$ cat config.mk
export PLATFORM = ihp-sg13g2
export DESIGN_NAME = pipeline_stall_controller
export DESIGN_NICKNAME = d
export VERILOG_FILES = /design/src/rtl/pipeline_stall_controller.sv
export SDC_FILE = /design/constraint.sdc
export NUM_CORES = 1
export LEC_CHECK = 0
export ABC_CLOCK_PERIOD_IN_PS = 1400
export BUFFER_PORTS_ARGS = -buffer_cell sg13g2_buf_2
export CAP_MARGIN = 20
export CORE_MARGIN = 24
export CORE_UTILIZATION = 35
export CTS_CLUSTER_SIZE = 5
export DETAILED_ROUTE_END_ITERATION = 10
export GPL_TIMING_DRIVEN = 1
export PLACE_DENSITY = 0.6
export SYNTH_ARGS = -nofsm -noshare
export SYNTH_HDL_FRONTEND = slang
export SYNTH_SLANG_ARGS = --single-unit
export TNS_END_PERCENT = 20
$ cat constraint.sdc
create_clock -name clk -period 1.4 [get_ports clk]
set_clock_uncertainty 0.15 [all_clocks]
set_input_delay 0.14 -clock clk [delete_from_list [all_inputs] [get_ports clk]]
set_output_delay 0.14 -clock clk [all_outputs]
set_load 0.02 [all_outputs]
$ cat src/rtl/pipeline_stall_controller.sv
// Stall/flush/bubble arbiter for the 5-stage MIPS pipeline with SRAM wait tracking and watchdog.
// Define PERF_COUNTERS_EN to build the saturating stall/flush performance counters.
module pipeline_stall_controller #(
  parameter int MEM_TIMEOUT = 64,
  parameter int CNT_W       = 16
) (
  input  logic             clk,
  input  logic             rst_n,
  input  logic             hazard_Detected,
  input  logic             branch_taken,
  input  logic             mem_access,
  input  logic             sram_ready,
  output logic             freeze_pc,
  output logic             freeze_if_id,
  output logic             bubble_id_exe,
  output logic             flush_if_id,
  output logic             freeze_all,
  output logic             mem_error,
  output logic [CNT_W-1:0] stall_cycles,
  output logic [CNT_W-1:0] flush_events
);

  typedef enum logic [1:0] {
    RUN      = 2'd0,
    MEM_WAIT = 2'd1,
    ERROR    = 2'd2
  } state_t;

  localparam logic [7:0] TIMEOUT_C = 8'(MEM_TIMEOUT);

  state_t     state, state_nxt;
  logic [7:0] wait_cnt, wait_cnt_nxt;
  logic       mem_stall;

  assign mem_stall = mem_access && !sram_ready;

  always_ff @(posedge clk or negedge rst_n) begin
    if (!rst_n) begin
      state    <= RUN;
      wait_cnt <= 8'd0;
    end else begin
      state    <= state_nxt;
      wait_cnt <= wait_cnt_nxt;
    end
  end

  // mem_access dropping mid-wait is ignored: the access is only released by sram_ready.
  always_comb begin
    state_nxt    = state;
    wait_cnt_nxt = wait_cnt;
    unique case (state)
      RUN: begin
        if (mem_stall) begin
          state_nxt    = MEM_WAIT;
          wait_cnt_nxt = 8'd1;
        end
      end
      MEM_WAIT: begin
        if (sram_ready) begin
          state_nxt    = RUN;
          wait_cnt_nxt = 8'd0;
        end else if (wait_cnt == TIMEOUT_C) begin
          state_nxt = ERROR;
        end else begin
          wait_cnt_nxt = wait_cnt + 8'd1;
        end
      end
      ERROR: begin
        state_nxt = ERROR;
      end
      default: begin
        state_nxt    = RUN;
        wait_cnt_nxt = 8'd0;
      end
    endcase
  end

  // Priority in RUN: memory stall, then taken branch (squashes ID, so hazard is moot), then hazard.
  always_comb begin
    freeze_pc     = 1'b0;
    freeze_if_id  = 1'b0;
    bubble_id_exe = 1'b0;
    flush_if_id   = 1'b0;
    freeze_all    = 1'b0;
    mem_error     = 1'b0;
    if (rst_n) begin
      unique case (state)
        RUN: begin
          if (mem_stall) begin
            freeze_all   = 1'b1;
            freeze_pc    = 1'b1;
            freeze_if_id = 1'b1;
          end else if (branch_taken) begin
            flush_if_id   = 1'b1;
            bubble_id_exe = 1'b1;
          end else if (hazard_Detected) begin
            freeze_pc     = 1'b1;
            freeze_if_id  = 1'b1;
            bubble_id_exe = 1'b1;
          end
        end
        MEM_WAIT: begin
          freeze_all   = 1'b1;
          freeze_pc    = 1'b1;
          freeze_if_id = 1'b1;
        end
        ERROR: begin
          freeze_all   = 1'b1;
          freeze_pc    = 1'b1;
          freeze_if_id = 1'b1;
          mem_error    = 1'b1;
        end
        default: begin
          freeze_pc = 1'b0;
        end
      endcase
    end
  end

`ifdef PERF_COUNTERS_EN
  logic [CNT_W-1:0] stall_cnt, flush_cnt;

  function automatic logic [CNT_W-1:0] sat_inc(input logic [CNT_W-1:0] v);
    return (&v) ? v : v + CNT_W'(1);
  endfunction

  always_ff @(posedge clk or negedge rst_n) begin
    if (!rst_n) begin
      stall_cnt <= '0;
      flush_cnt <= '0;
    end else begin
      if (freeze_pc)   stall_cnt <= sat_inc(stall_cnt);
      if (flush_if_id) flush_cnt <= sat_inc(flush_cnt);
    end
  end

  assign stall_cycles = stall_cnt;
  assign flush_events = flush_cnt;
`else
  assign stall_cycles = '0;
  assign flush_events = '0;
`endif

endmodule

==> results of run 1 <==
## cell families after synthesis
family	after synthesis	synth area share (%)
buffers and inverters	40	21.5
AND/OR/NAND/NOR	37	24.7
AO/OA/AOI/OAI	14	10.3
flip-flops	10	35.6
multiplexers	4	5.28
XOR/XNOR	2	2.11
other	1	0.528
## cells in the mapped netlist
library cell,number
o21ai_1,5
mux2_1,4
nor2_2,1
nand2b_2,1
buf_1,33
and3_1,2
inv_1,6
nand3_1,2
nor4_1,1
tielo,1
a21oi_2,1
nor2b_1,1
dfrbpq_1,10
and2_1,2
buf_8,1
a22oi_1,1
nor4_2,1
a21oi_1,5
or2_1,3
nand4_1,2
nor3_1,4
xor2_1,2
nand2b_1,1
nor2_1,10
a21o_1,2
nand2_1,6
## state kept, by name, indices dropped and copies added (netlist names)
name      flops
state         2
wait_cnt      8
## per-stage QoR
step	setup slack (ns)	utilization (%)	hold slack, ns
after floorplan	0.336	-	0.0870
after global placement	0.283	41.2	0.163
after detailed placement	0.248	41.2	0.161
after CTS	0.211	42.0	0.0246
after global routing	0.129	42.0	0.0231
final	0.221	42.0	0.0289
## cell type report
class	instances	area [um^2]	share of cell area, %
Multi-Input combinational cell	57	582	39.2
Clock buffer	3	27.2	1.83
Inverter	6	32.7	2.20
Tie cell	32	232	15.6
Timing Repair Buffer	14	122	8.18
Sequential cell	10	490	33.0
## metal layers
metal	vias to the layer above	routed length [um]
Metal1	325	-
Metal2	274	1470
Metal3	0	1440
Metal4	0	0
Metal5	-	0
## path summary, 6_finish.rpt
path / end / slack, ns / depth (start not counted)
setup reg to reg: wait_cnt[7] / 0.24 / 3
hold reg to reg: wait_cnt[3] / 0.18 / 2
max in group asynchronous: wait_cnt[1] / 0.67 / 3
min in group asynchronous: wait_cnt[7] / 0.22 / 2
hold / removal: state[0] / 0.03 / 3
setup / recovery: flush_if_id / 0.22 / 3
## layout by cell type, fill, tap and decap left out
| cell | count |
|---|---|
| a21o_1 | 2 |
| a21oi_1 | 5 |
| a21oi_2 | 1 |
| a22oi_1 | 1 |
| and2_1 | 2 |
| and3_1 | 2 |
| buf_1 | 3 |
| buf_2 | 14 |
| dfrbpq_1 | 10 |
| inv_1 | 6 |
| mux2_1 | 4 |
| nand2_1 | 6 |
| nand2b_1 | 1 |
| nand2b_2 | 1 |
| nand3_1 | 2 |
| nand4_1 | 2 |
| nor2_1 | 10 |
| nor2_2 | 1 |
| nor2b_1 | 1 |
| nor3_1 | 4 |
| nor4_1 | 1 |
| nor4_2 | 1 |
| o21ai_1 | 5 |
| or2_1 | 3 |
| tielo | 32 |
| xor2_1 | 2 |
## worst register-to-register path: stages (launching register included)
cell and delay, ns:
dfrbpq_1 0.24, nand4_1 0.28, nor4_2 0.19, mux2_1 0.19
## power by group through the flow
stage                     sequential (uW)  clock [uW]  combinational [uW]
final                                 445        95.9                 134
after global routing                  449         113                 148
after CTS                             444         101                 128
after detailed placement              453           0                 126
after global placement                447           0                 128
after floorplan                       444           0                 120
==> impl_results.md, run 1 <==
- Max Fanout on Critical Path: 6
- # IOs: 44
- N_diodes: 0
- Max clock buf depth: 2
- Finished Cell Area: 1490 um^2
- Hold Startpoint: mem_access
- Hold Vio Cnt, Final: 0
- Share of post-route cells with drive strength above 1: 14.8%
- Status: finished clean
- Yosys reg bits: 10
- Nets@finish: 130
- Placed Cells: 119
- Layout area overhead: 8.05%
- Die Ht: 111 um
- Hold-fix buffers at CTS: 0
- Critical Path RT: 1.11 ns
- Antenna violations before repair: 0
- Post-Syn Area: 1380 um^2
- First-pass GRT wire length: 4370 um
- Leakage power total: 0.132 uW
- CP max stage delay: 0.23 ns
- Critical path class: register to output pin
- Synth area leader: dfrbpq_1
- Buf/Inv on CP: 1
- Largest cells by area after synthesis: dfrbpq_1, buf_1, mux2_1, nor2_1, a21oi_1
- Number of buffers added on ports: 11
- Final slew viol count: 0
- Initial Utilization: 38.9%
- Count of cell types in the netlist: 26
- ANT nets after route: 0
- Clk Tree Root Cell: buf_2
- Die X-Extent: 111 um
- Ys Warns: 1
- DP Area: 1460 um^2
- Syn avg cell area: 12.7 um^2
- Routed len/inst: 23.9 um
- Critical Path AT: 0.89 ns
- Cts bufs inserted: 3
- F_max: 0.848 GHz
- Post-CTS Setup Repair Bufs: 0
- Synth Instances: 108
- Drt first pass iters: 4
- Core Box Area: 3540 um^2
- Power Total: 675 uW
- Busiest layer in global routing: Metal2
- Startpoint Class: register
- Max-capacitance violation count: 0
- Pint: 504 uW
- Setup TNS: 0 ns
- Tmin final: 1.18 ns
- Sw Share: 25.3%
- Vias in the first global route: 653
- Hold Crit Class: input pin to register
- Aggregate global-route resource usage: 3.34%
- Skew-Pair Late Insertion Delay: 0.15 ns
- Family with the most delay on the worst path: simple AND/OR/NAND/NOR gates
- Max-fanout violation count: 0
- Cts repair resizes: 0
- Relative slew slack: 89.0%
- Worst path cell trace: nor3_1 > and3_1 > buf_2
- Non-Filler Instances: 122
- Die Area: 12300 um^2
- Remaining DRCs: 0
- Least-Margin Pin Slew: 0.277 ns
- Rows: 15
- Maximum vdd drop: 2.82 mV
- RSZ-0062 raised after global routing: false
- Comb power frac: 19.8%
- CTS Sinks: 10
- Metal4 Resource Use GR: 0%
- CTS clk-pin slew, worst paths: 0.05 ns
- Avg Vias per Cell: 4.91
- GRT Metal2 Usage: 7.57%
- H-tree levels: 1
- Register area share after synthesis: 35.6%
- Flop pwr share: 66.0%
- Via Count: 599
- HPWL after DPL: 2540 um
- Drt initial violations: 48
- Crit path launch: state[0]
- Total power divided by cell area: 454 nW/um^2
- CTS tree: built
- Crit share post-route: 84.2%
- FILL cells: 227
- CP Capture Type: output pin
- Metal3 Use GR: 5.95%
- Psw: 171 uW
- Setup violators final: 0
- Grt ovf: 0
- Share of the synthesized area in the top cell type: 35.6%
- Clock power share: 14.2%
- Final wirelength: 2910 um
- Placer congestion estimate: 0.542
- Worst path slowest cell: dfrbpq_1
- Reg-to-Reg Start: wait_cnt[0]
- Pin count of the biggest net entering global routing: 9
- TAP cells: 0
No activity file was read; power rests on OpenSTA's default activity.
==> run 2: changes to the inputs <==
--- a/config.mk
+++ b/config.mk
@@ -5,7 +5,8 @@
 export SDC_FILE = /design/constraint.sdc
 export NUM_CORES = 1
 export LEC_CHECK = 0
-export ABC_CLOCK_PERIOD_IN_PS = 1400
+export ABC_AREA = 1
+export ABC_CLOCK_PERIOD_IN_PS = 1100
 export BUFFER_PORTS_ARGS = -buffer_cell sg13g2_buf_2
 export CAP_MARGIN = 20
 export CORE_MARGIN = 24
@@ -13,7 +14,7 @@
 export CTS_CLUSTER_SIZE = 5
 export DETAILED_ROUTE_END_ITERATION = 10
 export GPL_TIMING_DRIVEN = 1
-export PLACE_DENSITY = 0.6
+export PLACE_DENSITY = 0.59
 export SYNTH_ARGS = -nofsm -noshare
 export SYNTH_HDL_FRONTEND = slang
 export SYNTH_SLANG_ARGS = --single-unit
==> constraint.sdc (replaced) <==
create_clock -name clk -period 1.1 [get_ports clk]
set_clock_uncertainty 0.15 [all_clocks]
set_input_delay 0.11 -clock clk [delete_from_list [all_inputs] [get_ports clk]]
set_output_delay 0.11 -clock clk [all_outputs]
set_load 0.02 [all_outputs]
==> run 2 against run 1 <==
Against the previous run: first-iteration DRC count shrank 63%; sequential cell count unchanged; non-clock buffer count grew 9; die area grew 2.1%; synthesized area increased by 3.7%; setup slack got worse by 0.21 ns; critical path depth increased by 4; worst hold slack improved by 0.0030 ns; core utilization rose by 1.7 points; critical path type unchanged; largest power group unchanged.
==> impl_results.md, run 2 <==
- Die Ht: 112 um
- Max clock buf depth: 2
- Leading registers by flop count: wait_cnt: 8 flops, state: 2 flops
- Pin count of the biggest net entering global routing: 9
- Drt initial violations: 18
- Worst path cell trace: inv_4 > nand2_2 > nand2b_1 > inv_2 > nand2_2 > a21oi_2 > buf_8
- Total power divided by cell area: 787 nW/um^2
- Busiest layer in global routing: Metal2
- Clk Tree Root Cell: buf_2
- Antenna violations before repair: 0
- Hold Vio Cnt, Final: 0
- R2R setup slack: 0.03 ns
- Cts bufs inserted: 3
- Nets@finish: 154
- Leakage power total: 0.140 uW
- Metal4 Resource Use GR: 0%
- Skew-Pair Late Insertion Delay: 0.16 ns
- Main synth FF type: dfrbpq_1
- Core Box Area: 3830 um^2
- Post-Syn Area: 1430 um^2
- Least-Margin Pin Slew: 0.183 ns
- Tmin final: 1.09 ns
- Critical Path AT: 0.83 ns
- Share of post-route cells with drive strength above 1: 28.1%
- Critical Path RT: 0.84 ns
- Power Total: 1320 uW
- Relative slew slack: 92.7%
- Final wirelength: 3060 um
- Synth Instances: 123
- Biggest register: wait_cnt
- CP max stage delay: 0.20 ns
- RSZ-0062 raised after global routing: true
- Status: finished clean
- First-pass GRT wire length: 4670 um
- Setup TNS: 0 ns
- CP Capture Type: output pin
- Max reg flops: 8
- CP Capture Point: bubble_id_exe
- Family with the most delay on the worst path: simple AND/OR/NAND/NOR gates
- Final slew viol count: 0
- Ys Warns: 1
- H-tree levels: 1
- Crit share post-route: 99.1%
- Startpoint Class: register
- N_diodes: 0
- Hold-fix buffers at CTS: 0
- Vias in the first global route: 698
- Worst path slowest cell: dfrbpq_2
- Most frequent cells in the layout: tielo, nand2_1, buf_2, nand2_2, buf_1
- HPWL after DPL: 2460 um
- Routed len/inst: 20.9 um
- R2R Path End: wait_cnt[6]
- Avg Vias per Cell: 4.31
- Yosys reg bits: 10
- Max Fanout on Critical Path: 3
- Rows: 16
- Number of buffers added on ports: 11
- Most common cell in the netlist: buf_1
- F_max: 0.918 GHz
- Layout area overhead: 17.4%
- Aggregate global-route resource usage: 3.52%
- Synth area leader: dfrbpq_1
- Buf/Inv on CP: 3
- Drt first pass iters: 4
- Maximum vdd drop: 20.8 mV
- # IOs: 44
- GRT Metal2 Usage: 9.36%
- Grt ovf: 0
- TAP cells: 0
- ANT nets after route: 0
- CTS clk-pin slew, worst paths: 0.06 ns
- Syn avg cell area: 11.6 um^2
- CP most frequent cell: nand2_2
- Via Count: 629
- Critical path class: register to output pin
- Remaining DRCs: 0
- Synth cell count leaders: buf_1, nand2_1, dfrbpq_1, inv_1, nand2_2
- Count of cell types in the netlist: 22
- Max-fanout violation count: 0
- Worst R2R Path Depth: 8
- Metal3 Use GR: 5.25%
- Setup violators final: 0
- Crit path launch: state[0]
- Initial Utilization: 37.2%
- Reg-to-Reg Start: state[0]
- CTS Sinks: 10
- Die X-Extent: 112 um
- Commonest non-fill, non-tap cell in the layout: tielo
- Hold Crit Class: input pin to async pin
- Largest cells by area after synthesis: dfrbpq_1, buf_1, nand2_1, nand2_2, a21oi_1
- Die Area: 12500 um^2
- Placer congestion estimate: 0.499
- Register area share after synthesis: 34.4%
- Max-capacitance violation count: 0
- CTS tree: built
- WP depth: 7
- Share of the synthesized area in the top cell type: 34.4%
-- run 2: cell types whose count changed in the layout (fill, tap and decap cells not counted), sizes merged, moves of 3 or more --
cell    before  now
mux2         4    0
nor3         4    1
nand2        6   33
inv          6   11
buf         17   26
nand2b       2    6
or2          3    0
nor2        11    7
-- run 2: cell type report --
type	count	area [um^2]
tie	32	232
timing repair buffer	23	227
fill	250	2160
clock buffer	3	27.2
inverter	11	68.9
multi-input combinational	67	626
sequential	10	494
-- run 2: worst min path at each step --
stage                             end  slack (ns)  cells after the start
after CTS                    state[1]        0.03                      1
after global placement    wait_cnt[7]        0.15                      2
after floorplan              state[0]        0.06                      0
final                        state[1]        0.03                      1
after global routing         state[1]        0.03                      1
after detailed placement  wait_cnt[7]        0.16                      2
-- run 2: through the flow --
stage	util (%)	cells	hold WS, ns	cell area [um^2]	setup WS, ns
finish	43.7	146	0.0320	1670	0.0102
global route	43.7	146	0.0291	1670	-0.0655
CTS	41.3	141	0.0341	1580	-0.00933
detailed placement	39.3	133	0.161	1500	0.0522
global placement	39.3	133	0.153	1500	0.0548
floorplan	-	154	0.0570	1650	0.103
-- run 2: cell families (layout without fill, tap and decap cells) --
logic type | Yosys count | after routing | synth area share, %
flops | 10 | 10 | 34.4
simple gates | 57 | 57 | 35.2
other cells | 1 | 32 | 0.509
xor+xnor | 1 | 1 | 1.02
buf+inv | 45 | 37 | 23.2
compound gates | 9 | 9 | 5.73
-- run 2: report_power, final --
group | switching, uW | total, uW | internal (uW)
sequential | 33.2 | 621 | 588
clock | 82.1 | 137 | 54.5
combinational | 327 | 560 | 233
-- run 2: routing by layer --
metal,up-vias,wire (um)
Metal1,366,-
Metal2,261,1780
Metal3,2,1260
Metal4,0,10
Metal5,-,0
-- run 2: worst register-to-register path: stages, from the launching register on --
cell and delay (ns):
dfrbpq_2 0.21, inv_4 0.03, buf_8 0.07, nor3_2 0.16
buf_2 0.13, nand2_2 0.05, nor2b_1 0.07, nand2_1 0.06
nand2_1 0.04
-- run 2: repair_timing --
item	in CTS	in global routing
pin swaps	1	2
resized for setup	5	9
setup buffers	5	6
setup endpoints to repair	4	15
==> run 3: changes to the inputs <==
--- a/config.mk
+++ b/config.mk
@@ -14,6 +14,7 @@
 export CTS_CLUSTER_SIZE = 5
 export DETAILED_ROUTE_END_ITERATION = 10
 export GPL_TIMING_DRIVEN = 1
+export MAX_ROUTING_LAYER = Metal4
 export PLACE_DENSITY = 0.59
 export SYNTH_ARGS = -nofsm -noshare
 export SYNTH_HDL_FRONTEND = slang
==> run 3 against run 2 <==
Against the previous run: sequential cell count unchanged; first-iteration DRC count increased by 39%; core utilization unchanged; clock-buffer cell count unchanged; clock power about the same; die area unchanged; maximum frequency decreased by 0.15%; final cell count unchanged; non-clock buffer count unchanged; sequential power about the same; highest routed layer unchanged.
==> impl_results.md, run 3 (synthesis results as in run 2) <==
- Total power divided by cell area: 787 nW/um^2
- Final slew viol count: 0
- Grt ovf: 0
- Max clock buf depth: 2
- Commonest non-fill, non-tap cell in the layout: tielo
- Drt initial violations: 25
- HPWL after DPL: 2460 um
- Via Count: 639
- Die Ht: 112 um
- CP most frequent cell: nand2_2
- Worst path cell trace: inv_4 > nand2_2 > nand2b_1 > inv_2 > nand2_2 > a21oi_2 > buf_8
- Worst path slowest cell: dfrbpq_2
- Relative slew slack: 92.6%
- ANT nets after route: 0
- Crit share post-route: 99.2%
- CP max stage delay: 0.20 ns
- # IOs: 44
- Skew-Pair Late Insertion Delay: 0.17 ns
- Critical path class: register to output pin
- F_max: 0.916 GHz
- TAP cells: 0
- Routed len/inst: 21.0 um
- CTS tree: built
- Pin count of the biggest net entering global routing: 9
- Number of buffers added on ports: 11
- Max reg flops: 8
- Maximum vdd drop: 20.8 mV
- Vias in the first global route: 707
- Status: finished clean
- Antenna violations before repair: 0
- First-pass GRT wire length: 4670 um
- DRT Metal2 WL: 1780 um
- Hold Crit Class: input pin to async pin
- Max-fanout violation count: 0
- N_diodes: 0
- Hold Vio Cnt, Final: 0
- Leading registers by flop count: wait_cnt: 8 flops, state: 2 flops
- Share of post-route cells with drive strength above 1: 28.1%
- Startpoint Class: register
- Multi-input gate area: 626 um^2
- Top Layer Used: Metal4
- H-tree levels: 1
- Layout area overhead: 17.4%
- RSZ-0062 raised after global routing: true
- Placer congestion estimate: 0.615
- Remaining DRCs: 0
- Core Box Area: 3830 um^2
- Avg Vias per Cell: 4.38
- Max-capacitance violation count: 0
- FILL cells: 250
- Die Area: 12500 um^2
- Wire length on Metal4: 2 um
- Placed Cells: 133
- Cts bufs inserted: 3
- Aggregate global-route resource usage: 4.91%
- Initial Utilization: 37.2%
- Finished Cell Area: 1670 um^2
- Critical Path AT: 0.83 ns
- CP Capture Type: output pin
- Critical Path RT: 0.84 ns
- Clk Tree Root Cell: buf_2
- Die X-Extent: 112 um
- Biggest register: wait_cnt
- Leakage power total: 0.140 uW
- Drt first pass iters: 3
- CTS Sinks: 10
- Nets@finish: 154
- Setup violators final: 0
- CTS clk-pin slew, worst paths: 0.06 ns
- Max Fanout on Critical Path: 3
- Non-Filler Instances: 146
- Least-Margin Pin Slew: 0.185 ns
- Flip-flop and latch area: 494 um^2
- Metal3 routed wirelength: 1270 um
- Tmin final: 1.09 ns
- Most frequent cells in the layout: tielo, nand2_1, buf_2, nand2_2, buf_1
- DP Area: 1500 um^2
- Final wirelength: 3060 um
- Rows: 16
## run 3: cell counts in the layout (fill, tap and decap cells not counted)
Identical to the previous run, type by type.
## run 3: layout make-up
cell class | instances | share of cell area, %
tie | 32 | 13.9
clock buffer | 3 | 1.63
inverter | 11 | 4.12
multi-input combinational | 67 | 37.4
sequential | 10 | 29.5
timing repair buffer | 23 | 13.5
## run 3: repair_timing
item,CTS,global route
resized for setup,5,9
setup endpoints to repair,4,15
setup buffers,5,6
hold buffers,0,0
pin swaps,1,2
## run 3: worst paths after layout
kind / startpoint / to / slack [ns] / depth (start not counted)
worst max-delay path: state[0] / bubble_id_exe / 0.009 / 7
min in group clk: sram_ready / wait_cnt[7] / 0.08 / 5
worst max register to register: state[0] / wait_cnt[6] / 0.02 / 8
worst min register to register: wait_cnt[7] / wait_cnt[7] / 0.17 / 2
worst min-delay path: rst_n / state[1] / 0.03 / 1
max in group asynchronous: rst_n / wait_cnt[2] / 0.51 / 2
## run 3: per-stage QoR
stage	setup TNS (ns)	power [uW]	setup slack [ns]	util, %	hold slack [ns]
after global placement	0	1030	0.0548	39.3	0.153
after CTS	-0.0182	1210	-0.00933	41.3	0.0341
after detailed placement	0	1030	0.0522	39.3	0.161
after global routing	-0.348	1400	-0.0655	43.7	0.0291
final	0	1320	0.00859	43.7	0.0303
after floorplan	0	969	0.103	-	0.0570
## run 3: routing by layer
layer | track usage [%] | vias to the layer above
Metal2 | 9.36 | 271
Metal5 | - | -
Metal1 | - | 366
Metal3 | 5.25 | 2
Metal4 | 0 | 0
## run 3: power by group
group,internal (uW),switching (uW)
clock network,54.5,83.2
logic,233,326
registers,588,33.3
## run 3: worst max-delay path: cells and delay by family (launching register included)
family | cells | cell delay [ns]
simple gates | 3 | 0.21
buf+inv | 3 | 0.17
flops | 1 | 0.20
compound gates | 1 | 0.08
